File: src/rtl/dadda_mul_arbiter.sv
// Round-robin sharing of one WIDTH x WIDTH multiplier among NREQ requesters; DADDA_ARB_ERR_MON_EN adds an exact-product error monitor.
// Latency: response valid MUL_LAT+1 cycles after the request handshake; one operation per MUL_LAT+2 cycles at best.
// Backpressure: a stalled response holds the sequencer in RESP and keeps every req_ready low until rsp_ready.
module dadda_mul_arbiter #(
    parameter int WIDTH   = 8,
    parameter int NREQ    = 4,
    parameter int MUL_LAT = 1
) (
    input  logic                      clk,
    input  logic                      rst_n,
    input  logic [NREQ-1:0]           req_valid,
    output logic [NREQ-1:0]           req_ready,
    input  logic [NREQ*WIDTH-1:0]     req_a,
    input  logic [NREQ*WIDTH-1:0]     req_b,
    output logic [WIDTH-1:0]          mul_in1,
    output logic [WIDTH-1:0]          mul_in2,
    input  logic [WIDTH-1:0]          mul_lo,
    input  logic [WIDTH-1:0]          mul_hi,
    output logic                      rsp_valid,
    input  logic                      rsp_ready,
    output logic [$clog2(NREQ)-1:0]   rsp_id,
    output logic [2*WIDTH-1:0]        rsp_prod,
    output logic                      busy,
    output logic [15:0]               err_cnt
);

    localparam int IDW = $clog2(NREQ);
    localparam int CW  = $clog2(MUL_LAT + 1);

    typedef enum logic [1:0] {
        ST_IDLE,
        ST_WAIT,
        ST_RESP
    } state_t;

    state_t           state_q;
    state_t           state_d;
    logic [IDW-1:0]   rr_ptr;
    logic [CW-1:0]    wait_cnt;

    logic             grant_vld;
    logic [IDW-1:0]   grant_idx;
    logic [WIDTH-1:0] grant_a;
    logic [WIDTH-1:0] grant_b;
    logic             grant_take;
    logic             capture;
    logic             rsp_take;

    // Search starts at rr_ptr and wraps; the first asserted requester wins.
    always_comb begin
        grant_vld = 1'b0;
        grant_idx = '0;
        grant_a   = '0;
        grant_b   = '0;
        for (int k = 0; k < NREQ; k++) begin
            int cand;
            cand = int'(rr_ptr) + k;
            if (cand >= NREQ) cand = cand - NREQ;
            if (!grant_vld && req_valid[cand]) begin
                grant_vld = 1'b1;
                grant_idx = IDW'(cand);
                grant_a   = req_a[cand*WIDTH +: WIDTH];
                grant_b   = req_b[cand*WIDTH +: WIDTH];
            end
        end
    end

    always_ff @(posedge clk or negedge rst_n) begin
        if (!rst_n) state_q <= ST_IDLE;
        else        state_q <= state_d;
    end

    always_comb begin
        state_d    = state_q;
        req_ready  = '0;
        grant_take = 1'b0;
        capture    = 1'b0;
        rsp_take   = 1'b0;
        case (state_q)
            ST_IDLE: begin
                if (grant_vld) begin
                    // Held low while reset is asserted so no handshake is seen mid-reset.
                    req_ready[grant_idx] = rst_n;
                    grant_take           = 1'b1;
                    state_d              = ST_WAIT;
                end
            end
            ST_WAIT: begin
                if (wait_cnt == CW'(1)) begin
                    capture = 1'b1;
                    state_d = ST_RESP;
                end
            end
            ST_RESP: begin
                if (rsp_ready) begin
                    rsp_take = 1'b1;
                    state_d  = ST_IDLE;
                end
            end
            default: state_d = ST_IDLE;
        endcase
    end

    assign busy = (state_q != ST_IDLE);

    always_ff @(posedge clk or negedge rst_n) begin
        if (!rst_n) begin
            rr_ptr    <= '0;
            wait_cnt  <= '0;
            mul_in1   <= '0;
            mul_in2   <= '0;
            rsp_id    <= '0;
            rsp_prod  <= '0;
            rsp_valid <= 1'b0;
        end else begin
            if (grant_take) begin
                mul_in1  <= grant_a;
                mul_in2  <= grant_b;
                rsp_id   <= grant_idx;
                wait_cnt <= CW'(MUL_LAT);
                rr_ptr   <= (grant_idx == IDW'(NREQ - 1)) ? '0 : grant_idx + IDW'(1);
            end
            if (state_q == ST_WAIT && !capture) begin
                wait_cnt <= wait_cnt - CW'(1);
            end
            if (capture) begin
                rsp_prod  <= {mul_hi, mul_lo};
                rsp_valid <= 1'b1;
            end
            if (rsp_take) begin
                rsp_valid <= 1'b0;
            end
        end
    end

`ifdef DADDA_ARB_ERR_MON_EN
    logic [2*WIDTH-1:0] ref_prod;
    logic [15:0]        err_cnt_q;

    assign ref_prod = mul_in1 * mul_in2;

    always_ff @(posedge clk or negedge rst_n) begin
        if (!rst_n) begin
            err_cnt_q <= '0;
        end else if (capture && (ref_prod != {mul_hi, mul_lo}) && (err_cnt_q != 16'hFFFF)) begin
            err_cnt_q <= err_cnt_q + 16'd1;
        end
    end

    assign err_cnt = err_cnt_q;
`else
    assign err_cnt = 16'h0000;
`endif

endmodule

File: config.mk
export PLATFORM = asap7
export DESIGN_NAME = dadda_mul_arbiter
export DESIGN_NICKNAME = d
export VERILOG_FILES = /design/src/rtl/dadda_mul_arbiter.sv
export SDC_FILE = /design/constraint.sdc
export NUM_CORES = 1
export LEC_CHECK = 0
export ABC_AREA = 1
export BUFFER_PORTS_ARGS = -buffer_cell BUFx2_ASAP7_75t_R
export CORE_ASPECT_RATIO = 1.5
export CORE_MARGIN = 2.5
export CORE_UTILIZATION = 50
export CORNER = BC
export CTS_CLUSTER_SIZE = 28
export DETAILED_ROUTE_END_ITERATION = 10
export PLACE_DENSITY = 0.87
export SYNTH_ARGS = -nofsm -noshare
export SYNTH_HDL_FRONTEND = slang
export SYNTH_SLANG_ARGS = --single-unit
File: constraint.sdc
# times in ps, capacitances in fF
create_clock -name clk -period 258 [get_ports clk]
set_input_delay 64.5 -clock clk [delete_from_list [all_inputs] [get_ports clk]]
set_output_delay 64.5 -clock clk [all_outputs]
set_load 10 [all_outputs]
==> flow_summary.json, run 1 <==
{
  "synth-seq-cells": 40,
  "violations": "negative setup slack",
  "grt_setup_unrepaired": "true",
  "first_pass_iters": 3,
  "nFillCells": 682,
  "cts_tree": "done",
  "slew-limit-headroom_pct": 68.1,
  "overflow": 0,
  "numCtsBuffers": 5,
  "path_class": "reg -> out",
  "final_cell_mix": "BUFx2, AO21x1, AOI21x1",
  "cts_max_level": 2,
  "hold_class": "in -> reg",
  "synth.distinct_cells": 29,
  "worst_pin_slew_ps": 102,
  "clk_latency_ps": 43,
  "cts-root-buf": "BUFx4",
  "place.gp.congestion": 0.538,
  "synth_compound_area_share_pct": 34.6,
  "io_pins": 143,
  "required_ps": 194,
  "wl_per_cell_um": 1.82,
  "netlist_area_um2": 67.5,
  "fin_cells": 921,
  "critPathMaxStageDelay_ps": 51,
  "drt-initial-drc-count": 66,
  "synthToLayoutAreaGrowth_pct": 26.5,
  "worst_slack_ps": -78.9,
  "clock.fmax_ghz": 2.97,
  "endpoint_kind": "output port",
  "path_max_fanout": 6,
  "dp.cells": 902,
  "wl_m3_um": 783,
  "power.total_w": 0.00416,
  "hold_viol": 0,
  "drc": 0,
  "avgSynthCellArea_um2": 0.107,
  "crit_family": "buffers and inverters",
  "maxCapViolCount": 0,
  "synth_sequential_area_ratio_pct": 22.5,
  "yosys.area_share.simple_pct": 30.3,
  "cp.arrival_ps": 272,
  "synth_comb_area_leader": "compound AO/OA/AOI/OAI gates",
  "synthAdderAreaFrac_pct": 0,
  "num_vias": 5594,
  "cp_slowest_cell": "DFFASRHQNx1",
  "die_w_um": 14.5,
  "route.m4.wl_um": 197,
  "r2r-start": "rr_ptr[0]",
  "clock_skew_ps": 2.25,
  "slew_viol_final": 0,
  "total_leakage_power_nw": 48.1,
  "cts.clk_slew.worst_paths_ps": 19,
  "placed_area_um2": 82.7,
  "syn_inst": 628,
  "fin_crit_sh_pct": 131,
  "m2_length_um": 575,
  "status": "complete, but fails checks",
  "die_area_um2": 279,
  "cts.sinks": 40,
  "coreArea_um2": 129,
  "place_hpwl_um": 1410,
  "drive_gt1_share_pct": 37.7,
  "postCtsHoldBufs": 0,
  "routed_via_density": 6.07,
  "cts.path.max_buffers": 2,
  "diodes": 0,
  "row_count": 51,
  "grt_pass1_vias": 5426,
  "synth-xor-area-share_pct": 0.475,
  "min_from": "mul_hi[3]",
  "io_buffers": 126,
  "setup_viol_count_final": 6,
  "final_area_um2": 85.4,
  "path_cells": "BUFx6f, BUFx6f, NAND2x2, INVx2, OAI21x1, NAND2x2, INVx4, NAND2x2, OAI21x1, NOR2x1, INVx1, AND3x4, BUFx6f",
  "antenna_left": 0,
  "initial_utilization_pct": 52.2,
  "start_kind": "flop",
  "ir_drop_mv": 16.5,
  "grt_max_degree": 60,
  "path_buf_inv": 6,
  "dp_slack_ps": -39.9,
  "nNetsFinal": 905,
  "period_minus_slack_ps": 337,
  "die_h_um": 19.2,
  "grt.total_usage_pct": 7.20,
  "p_per_area_mw_per_mm2": 48700,
  "ys_warn_count": 1,
  "grt_pass1_wl_um": 2640,
  "routed_wl_um": 1680,
  "worstSetupStartpoint": "rr_ptr[0]",
  "final_common_cell": "BUFx2"
}
[cell type report]
type	count	area [um^2]	share of cell area, %
Inverter	73	3.31	3.87
Multi-Input combinational cell	456	44.8	52.5
Clock inverter	3	0.262	0.307
Tap cell	102	2.97	3.48
Clock buffer	5	0.510	0.597
Timing Repair Buffer	186	15.9	18.6
Sequential cell	40	15.2	17.8
Tie cell	56	2.45	2.87
[Yosys cell counts]
cell type      n  area [um^2]
NOR2x1        75         6.56
BUFx2         47         3.43
AND2x2        76         6.65
NOR2x2         1        0.146
TIEHIx1        1       0.0437
INVx2          2        0.117
AO21x1       100         8.75
INVx3          2        0.146
TIELOx1        1       0.0437
OA22x2         1        0.146
OR2x2          2        0.175
AOI21x1       78         9.10
XOR2x2         1        0.160
NAND2x2        4        0.583
AOI22x1        1        0.146
INVx1         69         3.02
XNOR2x2        1        0.160
NAND3x1        2        0.321
OA21x2        17         1.74
BUFx6f         5        0.729
NAND2x1       60         5.25
NOR3x1         2        0.321
AND3x1         5        0.437
BUFx3          2        0.175
AO22x1         1        0.131
BUFx4f         2        0.233
OAI21x1       29         3.38
DFFASRHQNx1   40         15.2
BUFx12f        1        0.262
[report_power, final]
part	internal [W]	total, W	switching, W	leakage (nW)
clock network	0.0000543	0.000140	0.0000858	0.576
registers	0.000420	0.000488	0.0000685	4.71
logic	0.00142	0.00353	0.00211	42.8
total	0.00189	0.00416	0.00226	48.1
[timing repair]
action                                  4_1_cts  5_1_grt
cloned                                        1        1
setup buffers                                 5        4
endpoints found under the setup margin       21       22
pin swaps                                     3        0
gates resized for setup                      18        6
[metrics by stage]
| stage | util [%] | hold WS [ps] | TNS [ps] |
|---|---|---|---|
| final | 66.0 | 32.3 | -316 |
| after global routing | 66.0 | 30.3 | -428 |
| after CTS | 65.5 | 31.5 | -460 |
| after detailed placement | 63.9 | 39.2 | -504 |
| after global placement | 63.9 | 38.4 | -428 |
| after floorplan | - | 37.1 | -101 |
[registers in the layout, summed over array words and instances (netlist names)]
| signal | flops |
|---|---|
| mul_in1 | 8 |
| mul_in2 | 8 |
| rr_ptr | 2 |
| rsp_id | 2 |
| rsp_prod | 16 |
| rsp_valid | 1 |
| state_q | 2 |
| wait_cnt | 1 |
[final timing paths]
check | to | slack (ps) | cells after the start
worst max register to register | rr_ptr[1] | -2 | 12
min in group asynchronous | state_q[1] | 46 | 2
max in group asynchronous | mul_in1[2] | 189 | 2
worst min-delay path | rsp_prod[11] | 32 | 2
worst min register to register | rsp_id[0] | 39 | 1
worst max-delay path | req_ready[3] | -79 | 13
[worst register-to-register path: cells and delay by family, from the launching register on]
family                 cells  stage delay [ps]
AO/OA/AOI/OAI              2               30
AND/OR/NAND/NOR            6               91
buffers and inverters      4               74
flip-flops                 1               51
[kinds of logic after synthesis]
group,count (synthesis)
compound gates,227
buf+inv,130
xor+xnor,2
other cells,2
flops,40
simple gates,227
[routing by layer]
metal	vias up	part of all wire, %	track usage (%)
M7	-	0	0
M6	0	0	0
M5	0	7.3	3.24
M4	70	12	3.11
M3	303	47	14.5
M2	2907	34	14.3
M1	2314	-	-
No activity file was read; power rests on OpenSTA's default activity.
==> run 2, diff against run 1 <==
--- a/config.mk
+++ b/config.mk
@@ -9,11 +9,11 @@
 export BUFFER_PORTS_ARGS = -buffer_cell BUFx2_ASAP7_75t_R
 export CORE_ASPECT_RATIO = 1.5
 export CORE_MARGIN = 2.5
-export CORE_UTILIZATION = 50
+export CORE_UTILIZATION = 55
 export CORNER = BC
 export CTS_CLUSTER_SIZE = 28
 export DETAILED_ROUTE_END_ITERATION = 10
-export PLACE_DENSITY = 0.87
+export PLACE_DENSITY_LB_ADDON = 0.15
 export SYNTH_ARGS = -nofsm -noshare
 export SYNTH_HDL_FRONTEND = slang
 export SYNTH_SLANG_ARGS = --single-unit
==> constraint.sdc (replaced) <==
# times in ps, capacitances in fF
create_clock -name clk -period 370 [get_ports clk]
set_input_delay 92.5 -clock clk [delete_from_list [all_inputs] [get_ports clk]]
set_output_delay 92.5 -clock clk [all_outputs]
set_load 10 [all_outputs]
==> run 2 against run 1 <==
Compared with the run above:
- the run now ends clean
- combinational power shrank 34%
- first-iteration DRC count shrank 6.1%
- non-clock buffer count shrank 24
- clock skew grew 0.056 ps
- critical path depth shrank 3
- cell count shrank 3.1%
- worst hold slack gained 7.5 ps
- critical path type unchanged
- worst setup slack gained 80 ps
- sequential power shrank 30%
==> flow_summary.json, run 2 (synthesis gave the netlist of run 1 again) <==
{
  "clk_latency_ps": 42,
  "m2_length_um": 577,
  "fin_crit_sh_pct": 99.7,
  "initial_utilization_pct": 56.9,
  "comb_power_share_pct": 84.0,
  "final_cell_mix": "BUFx2, AO21x1, AOI21x1",
  "wl_m3_um": 774,
  "regMostFlops": "rsp_prod",
  "numCtsBuffers": 5,
  "endpoint_kind": "output port",
  "grt_util_m4_pct": 3.61,
  "worst_slack_ps": 1.12,
  "placed_area_um2": 79.0,
  "synthToLayoutAreaGrowth_pct": 21.5,
  "dp_slack_ps": -0.237,
  "route.m4.wl_um": 197,
  "place_hpwl_um": 1410,
  "start_kind": "flop",
  "grt_max_degree": 57,
  "final_util_pct": 69.2,
  "p_seq_share_pct": 12.3,
  "ir_drop_mv": 11.4,
  "drt-initial-drc-count": 62,
  "first_pass_iters": 2,
  "coreArea_um2": 119,
  "largest_reg_flops": 16,
  "internal_power_w": 0.00124,
  "clock.fmax_ghz": 2.71,
  "row_count": 49,
  "slew_viol_final": 0,
  "diodes": 0,
  "cts-root-buf": "BUFx4",
  "cts.clk_slew.worst_paths_ps": 16,
  "setup_viol_count_final": 0,
  "num_vias": 5497,
  "total_leakage_power_nw": 44.7,
  "cts.path.max_buffers": 2,
  "cts_tree": "done",
  "drc": 0,
  "antenna_left": 0,
  "worstSetupStartpoint": "rr_ptr[0]",
  "nNetsFinal": 881,
  "power.total_w": 0.00278,
  "clock_skew_ps": 2.31,
  "grt_pass1_wl_um": 2570,
  "worst_pin_slew_ps": 153,
  "grtUsagem3_pct": 14.8,
  "grt_setup_unrepaired": "true",
  "use_m2_pct": 14.9,
  "routed_wl_um": 1670,
  "p_clk_share_pct": 3.7,
  "slew-limit-headroom_pct": 52.3,
  "status": "complete, no violations",
  "top_usage_layer": "M2",
  "maxCapViolCount": 0,
  "r2r-start": "rr_ptr[0]",
  "place.gp.congestion": 0.542,
  "die_w_um": 14.0,
  "postCtsHoldBufs": 0,
  "p_per_area_mw_per_mm2": 33900,
  "wl_per_cell_um": 1.87,
  "drive_gt1_share_pct": 35.3,
  "cts.sinks": 40,
  "io_buffers": 126,
  "overflow": 0,
  "netSwitchingPower_w": 0.00154,
  "final_common_cell": "BUFx2",
  "required_ps": 278,
  "hold_class": "reg -> reg",
  "reg.largest.list": "rsp_prod (16), mul_in1 (8), mul_in2 (8)",
  "die_h_um": 18.6,
  "io_pins": 143,
  "hold_viol": 0,
  "cts_max_level": 2,
  "grt_pass1_vias": 5231,
  "period_minus_slack_ps": 369,
  "die_area_um2": 261,
  "routed_via_density": 6.16,
  "min_from": "rsp_id[0]",
  "path_max_fanout": 5,
  "path_class": "reg -> out",
  "setup-tns-final_ps": 0,
  "grt.total_usage_pct": 7.50,
  "final_area_um2": 82.0,
  "swShare_pct": 55.5,
  "cp.arrival_ps": 276
}
## run 2: power by group through the flow
stage / clock (W) / combinational (W) / sequential, W
after floorplan: 0 / 0.00202 / 0.000337
after CTS: 0.000105 / 0.00227 / 0.000341
final: 0.000103 / 0.00233 / 0.000342
after detailed placement: 0 / 0.00223 / 0.000345
after global routing: 0.000109 / 0.00243 / 0.000347
after global placement: 0 / 0.00220 / 0.000344
## run 2: what timing repair did
| action | CTS | global route |
|---|---|---|
| pin swaps | 4 | 14 |
| cloned | 1 | 1 |
| endpoints found under the hold margin | 0 | 0 |
| gates resized for setup | 9 | 17 |
| setup endpoints to repair | 4 | 4 |
| setup buffers | 5 | 8 |
## run 2: critical path: stages (launching register included)
cell and delay, ps:
DFFASRHQNx1 54, BUFx10 27, XNOR2x2 29, OAI21x1 15, AOI21x1 15, NAND2x1 12
OAI21x1 11, NOR2x1 17, INVx1 12, AND3x1 21, BUFx6f 17
## run 2: path summary, 6_finish.rpt
path                       cells past startpoint      endpoint  slack, ps
min in group asynchronous                      2    state_q[0]         70
max in group asynchronous                      2  rsp_prod[10]        272
setup / recovery                              10  req_ready[2]          1
hold reg to reg                                1     rsp_id[0]         40
setup reg to reg                              12     rr_ptr[1]         76
hold / removal                                 1     rsp_id[0]         40
## run 2: final cells by class
cell class,instances,area (um^2)
multi-input cells,456,44.4
fillers,707,36.6
flip-flops and latches,40,15.2
repair buffers,162,13.0
inverters,73,3.40
well taps,98,2.86
tie cells,56,2.45
clock buffers,7,0.816
## run 2: per-stage QoR
| step | hold slack (ps) | instances |
|---|---|---|
| final | 39.8 | 892 |
| after global routing | 41.6 | 892 |
| after CTS | 39.6 | 883 |
| after detailed placement | 39.4 | 870 |
| after global placement | 38.4 | 870 |
| after floorplan | 37.1 | 682 |
## run 2: metal layers
layer	part of all wire [%]	vias to the layer above
M6	0	0
M4	12	70
M7	0	-
M5	7.0	2
M3	46	302
M2	35	2858
M1	-	2265
==> run 3, diff against run 2 <==
--- a/config.mk
+++ b/config.mk
@@ -14,6 +14,7 @@
 export CTS_CLUSTER_SIZE = 28
 export DETAILED_ROUTE_END_ITERATION = 10
 export PLACE_DENSITY_LB_ADDON = 0.15
+export REMOVE_ABC_BUFFERS = 1
 export SYNTH_ARGS = -nofsm -noshare
 export SYNTH_HDL_FRONTEND = slang
 export SYNTH_SLANG_ARGS = --single-unit
==> run 3 against run 2 <==
Compared with the run above:
- sequential power hardly changed
- via count increased by 2.2%
- combinational power barely moved
- critical path depth increased by 2
- core utilization grew 0.27 points
- critical endpoint unchanged
- first-iteration DRC count increased by 37%
- design area up 0.39%
- largest power group unchanged
==> flow_summary.json, run 3 (synthesis gave the netlist of run 1 again) <==
{
  "antenna_left": 0,
  "grt_setup_unrepaired": "true",
  "p_seq_share_pct": 12.1,
  "endpoint_kind": "output port",
  "grt_max_degree": 51,
  "place_hpwl_um": 1370,
  "clock_skew_ps": 1.91,
  "nNetsFinal": 884,
  "ir_drop_mv": 10.4,
  "grt_pass1_wl_um": 2630,
  "route.m4.wl_um": 213,
  "cts.path.max_buffers": 2,
  "slew_viol_final": 0,
  "p_clk_share_pct": 4.0,
  "comb_power_share_pct": 83.9,
  "die_h_um": 18.6,
  "first_pass_iters": 4,
  "final_cell_mix": "BUFx2, AO21x1, AOI21x1",
  "setup_viol_count_final": 0,
  "cp.arrival_ps": 277,
  "row_count": 49,
  "cts.clk_slew.worst_paths_ps": 19,
  "cts_max_level": 2,
  "wl_m3_um": 825,
  "place.gp.congestion": 0.561,
  "drc": 0,
  "cts-root-buf": "BUFx4",
  "routed_via_density": 6.27,
  "setup-tns-final_ps": 0,
  "coreArea_um2": 119,
  "period_minus_slack_ps": 369,
  "io_pins": 143,
  "wl_per_cell_um": 1.92,
  "reg.largest.list": "rsp_prod (16), mul_in1 (8), mul_in2 (8)",
  "hold_viol": 0,
  "drive_gt1_share_pct": 35.8,
  "r2r_slack_ps": 81,
  "cts.sinks": 40,
  "nFillCells": 746,
  "initial_utilization_pct": 56.9,
  "fin_crit_sh_pct": 99.8,
  "io_buffers": 126,
  "num_vias": 5620,
  "holdPathStages": 1,
  "drt-initial-drc-count": 85,
  "diodes": 0,
  "maxCapViolCount": 0,
  "largest_reg_flops": 16,
  "cts_tree": "done",
  "swShare_pct": 55.5,
  "die_area_um2": 261,
  "internal_power_w": 0.00125,
  "final_area_um2": 82.3,
  "synthToLayoutAreaGrowth_pct": 22.0,
  "placed_area_um2": 79.2,
  "clock.fmax_ghz": 2.71,
  "min_from": "rsp_id[0]",
  "r2r-start": "rr_ptr[0]",
  "path_max_fanout": 7,
  "overflow": 0,
  "m2_length_um": 559,
  "p_per_area_mw_per_mm2": 34100,
  "regMostFlops": "rsp_prod",
  "reg2reg_depth": 14,
  "final_common_cell": "BUFx2",
  "postCtsHoldBufs": 0,
  "dp.cells": 872,
  "path_class": "reg -> out",
  "hold_class": "reg -> reg",
  "clk_latency_ps": 43,
  "fin_cells": 896,
  "netSwitchingPower_w": 0.00156,
  "grt_pass1_vias": 5407,
  "die_w_um": 14.0,
  "routed_wl_um": 1720,
  "required_ps": 278,
  "min_to": "rsp_id[0]",
  "r2r_end": "rr_ptr[1]",
  "worst_pin_slew_ps": 110,
  "power.total_w": 0.00280,
  "status": "complete, no violations",
  "slew-limit-headroom_pct": 65.7,
  "grt.total_usage_pct": 7.74,
  "start_kind": "flop",
  "total_leakage_power_nw": 44.8,
  "numCtsBuffers": 5
}
==> run 3: changes by cell type in the layout (fill, tap and decap cells not counted), sizes merged <==
cell,delta
BUF,+2
INV,+2
==> run 3: power groups by stage <==
stage / clock network, W / logic, W / registers (W)
floorplan: 0 / 0.00188 / 0.000402
global placement: 0 / 0.00222 / 0.000342
detailed placement: 0 / 0.00225 / 0.000343
CTS: 0.000113 / 0.00230 / 0.000338
global route: 0.000118 / 0.00245 / 0.000343
finish: 0.000113 / 0.00235 / 0.000339
==> run 3: area by class of cell <==
class                      instances  area (um^2)  area share [%]
clock inverter                     2        0.160           0.195
tie                               56         2.45            2.97
timing repair buffer             165         13.2            16.1
sequential                        40         15.2            18.4
multi-input combinational        456         44.4            54.0
tap                               98         2.86            3.47
clock buffer                       6        0.744           0.903
inverter                          73         3.31            4.02
==> run 3: through the flow <==
step           utilization, %  setup WS (ps)  hold WS, ps
3_3_place_gp             66.7           6.67         38.1
6_report                 69.4          0.697         39.5
2_1_floorplan               -           -260         37.1
3_5_place_dp             66.7          0.562         39.6
5_1_grt                  69.4          -10.4         40.6
4_1_cts                  68.4           1.07         39.7
==> run 3: worst max-delay path by stage <==
stage	start	end	slack, ps	cells after the start
5_1_grt	rr_ptr[0]	req_ready[2]	-10	12
2_1_floorplan	rr_ptr[0]	req_ready[0]	-260	9
6_report	rr_ptr[0]	req_ready[2]	0.7	12
3_5_place_dp	req_valid[1]	req_ready[2]	0.6	12
3_3_place_gp	req_valid[1]	req_ready[3]	7	12
4_1_cts	rr_ptr[0]	req_ready[0]	1	10
==> run 3: metal layers <==
metal | share of wire (%) | global-route usage, % | up-vias
M4 | 12 | 3.99 | 81
M6 | 0 | 0 | 0
M5 | 7.0 | 3.22 | 2
M3 | 48 | 16.0 | 305
M2 | 33 | 14.5 | 2960
M1 | - | - | 2272
M7 | 0 | 0 | -
==> run 3: worst max-delay path, stage by stage (launching register included) <==
cell and delay [ps]:
DFFASRHQNx1 51, BUFx10 23, INVx4 11, NAND2x1 13, NAND2x1 8, NAND2x1 14
AOI21x1 15, BUFx3 18, NAND2x2 10, AOI21x1 14, INVx1 12, AND3x1 22
BUFx6f 17
==> run 3: what timing repair did <==
action                                 CTS  global route
cloned                                   1             1
resized for setup                       11            11
pin swaps                                3            14
setup endpoints to repair                4             4
endpoints found under the hold margin    0             0
setup buffers                            7             7
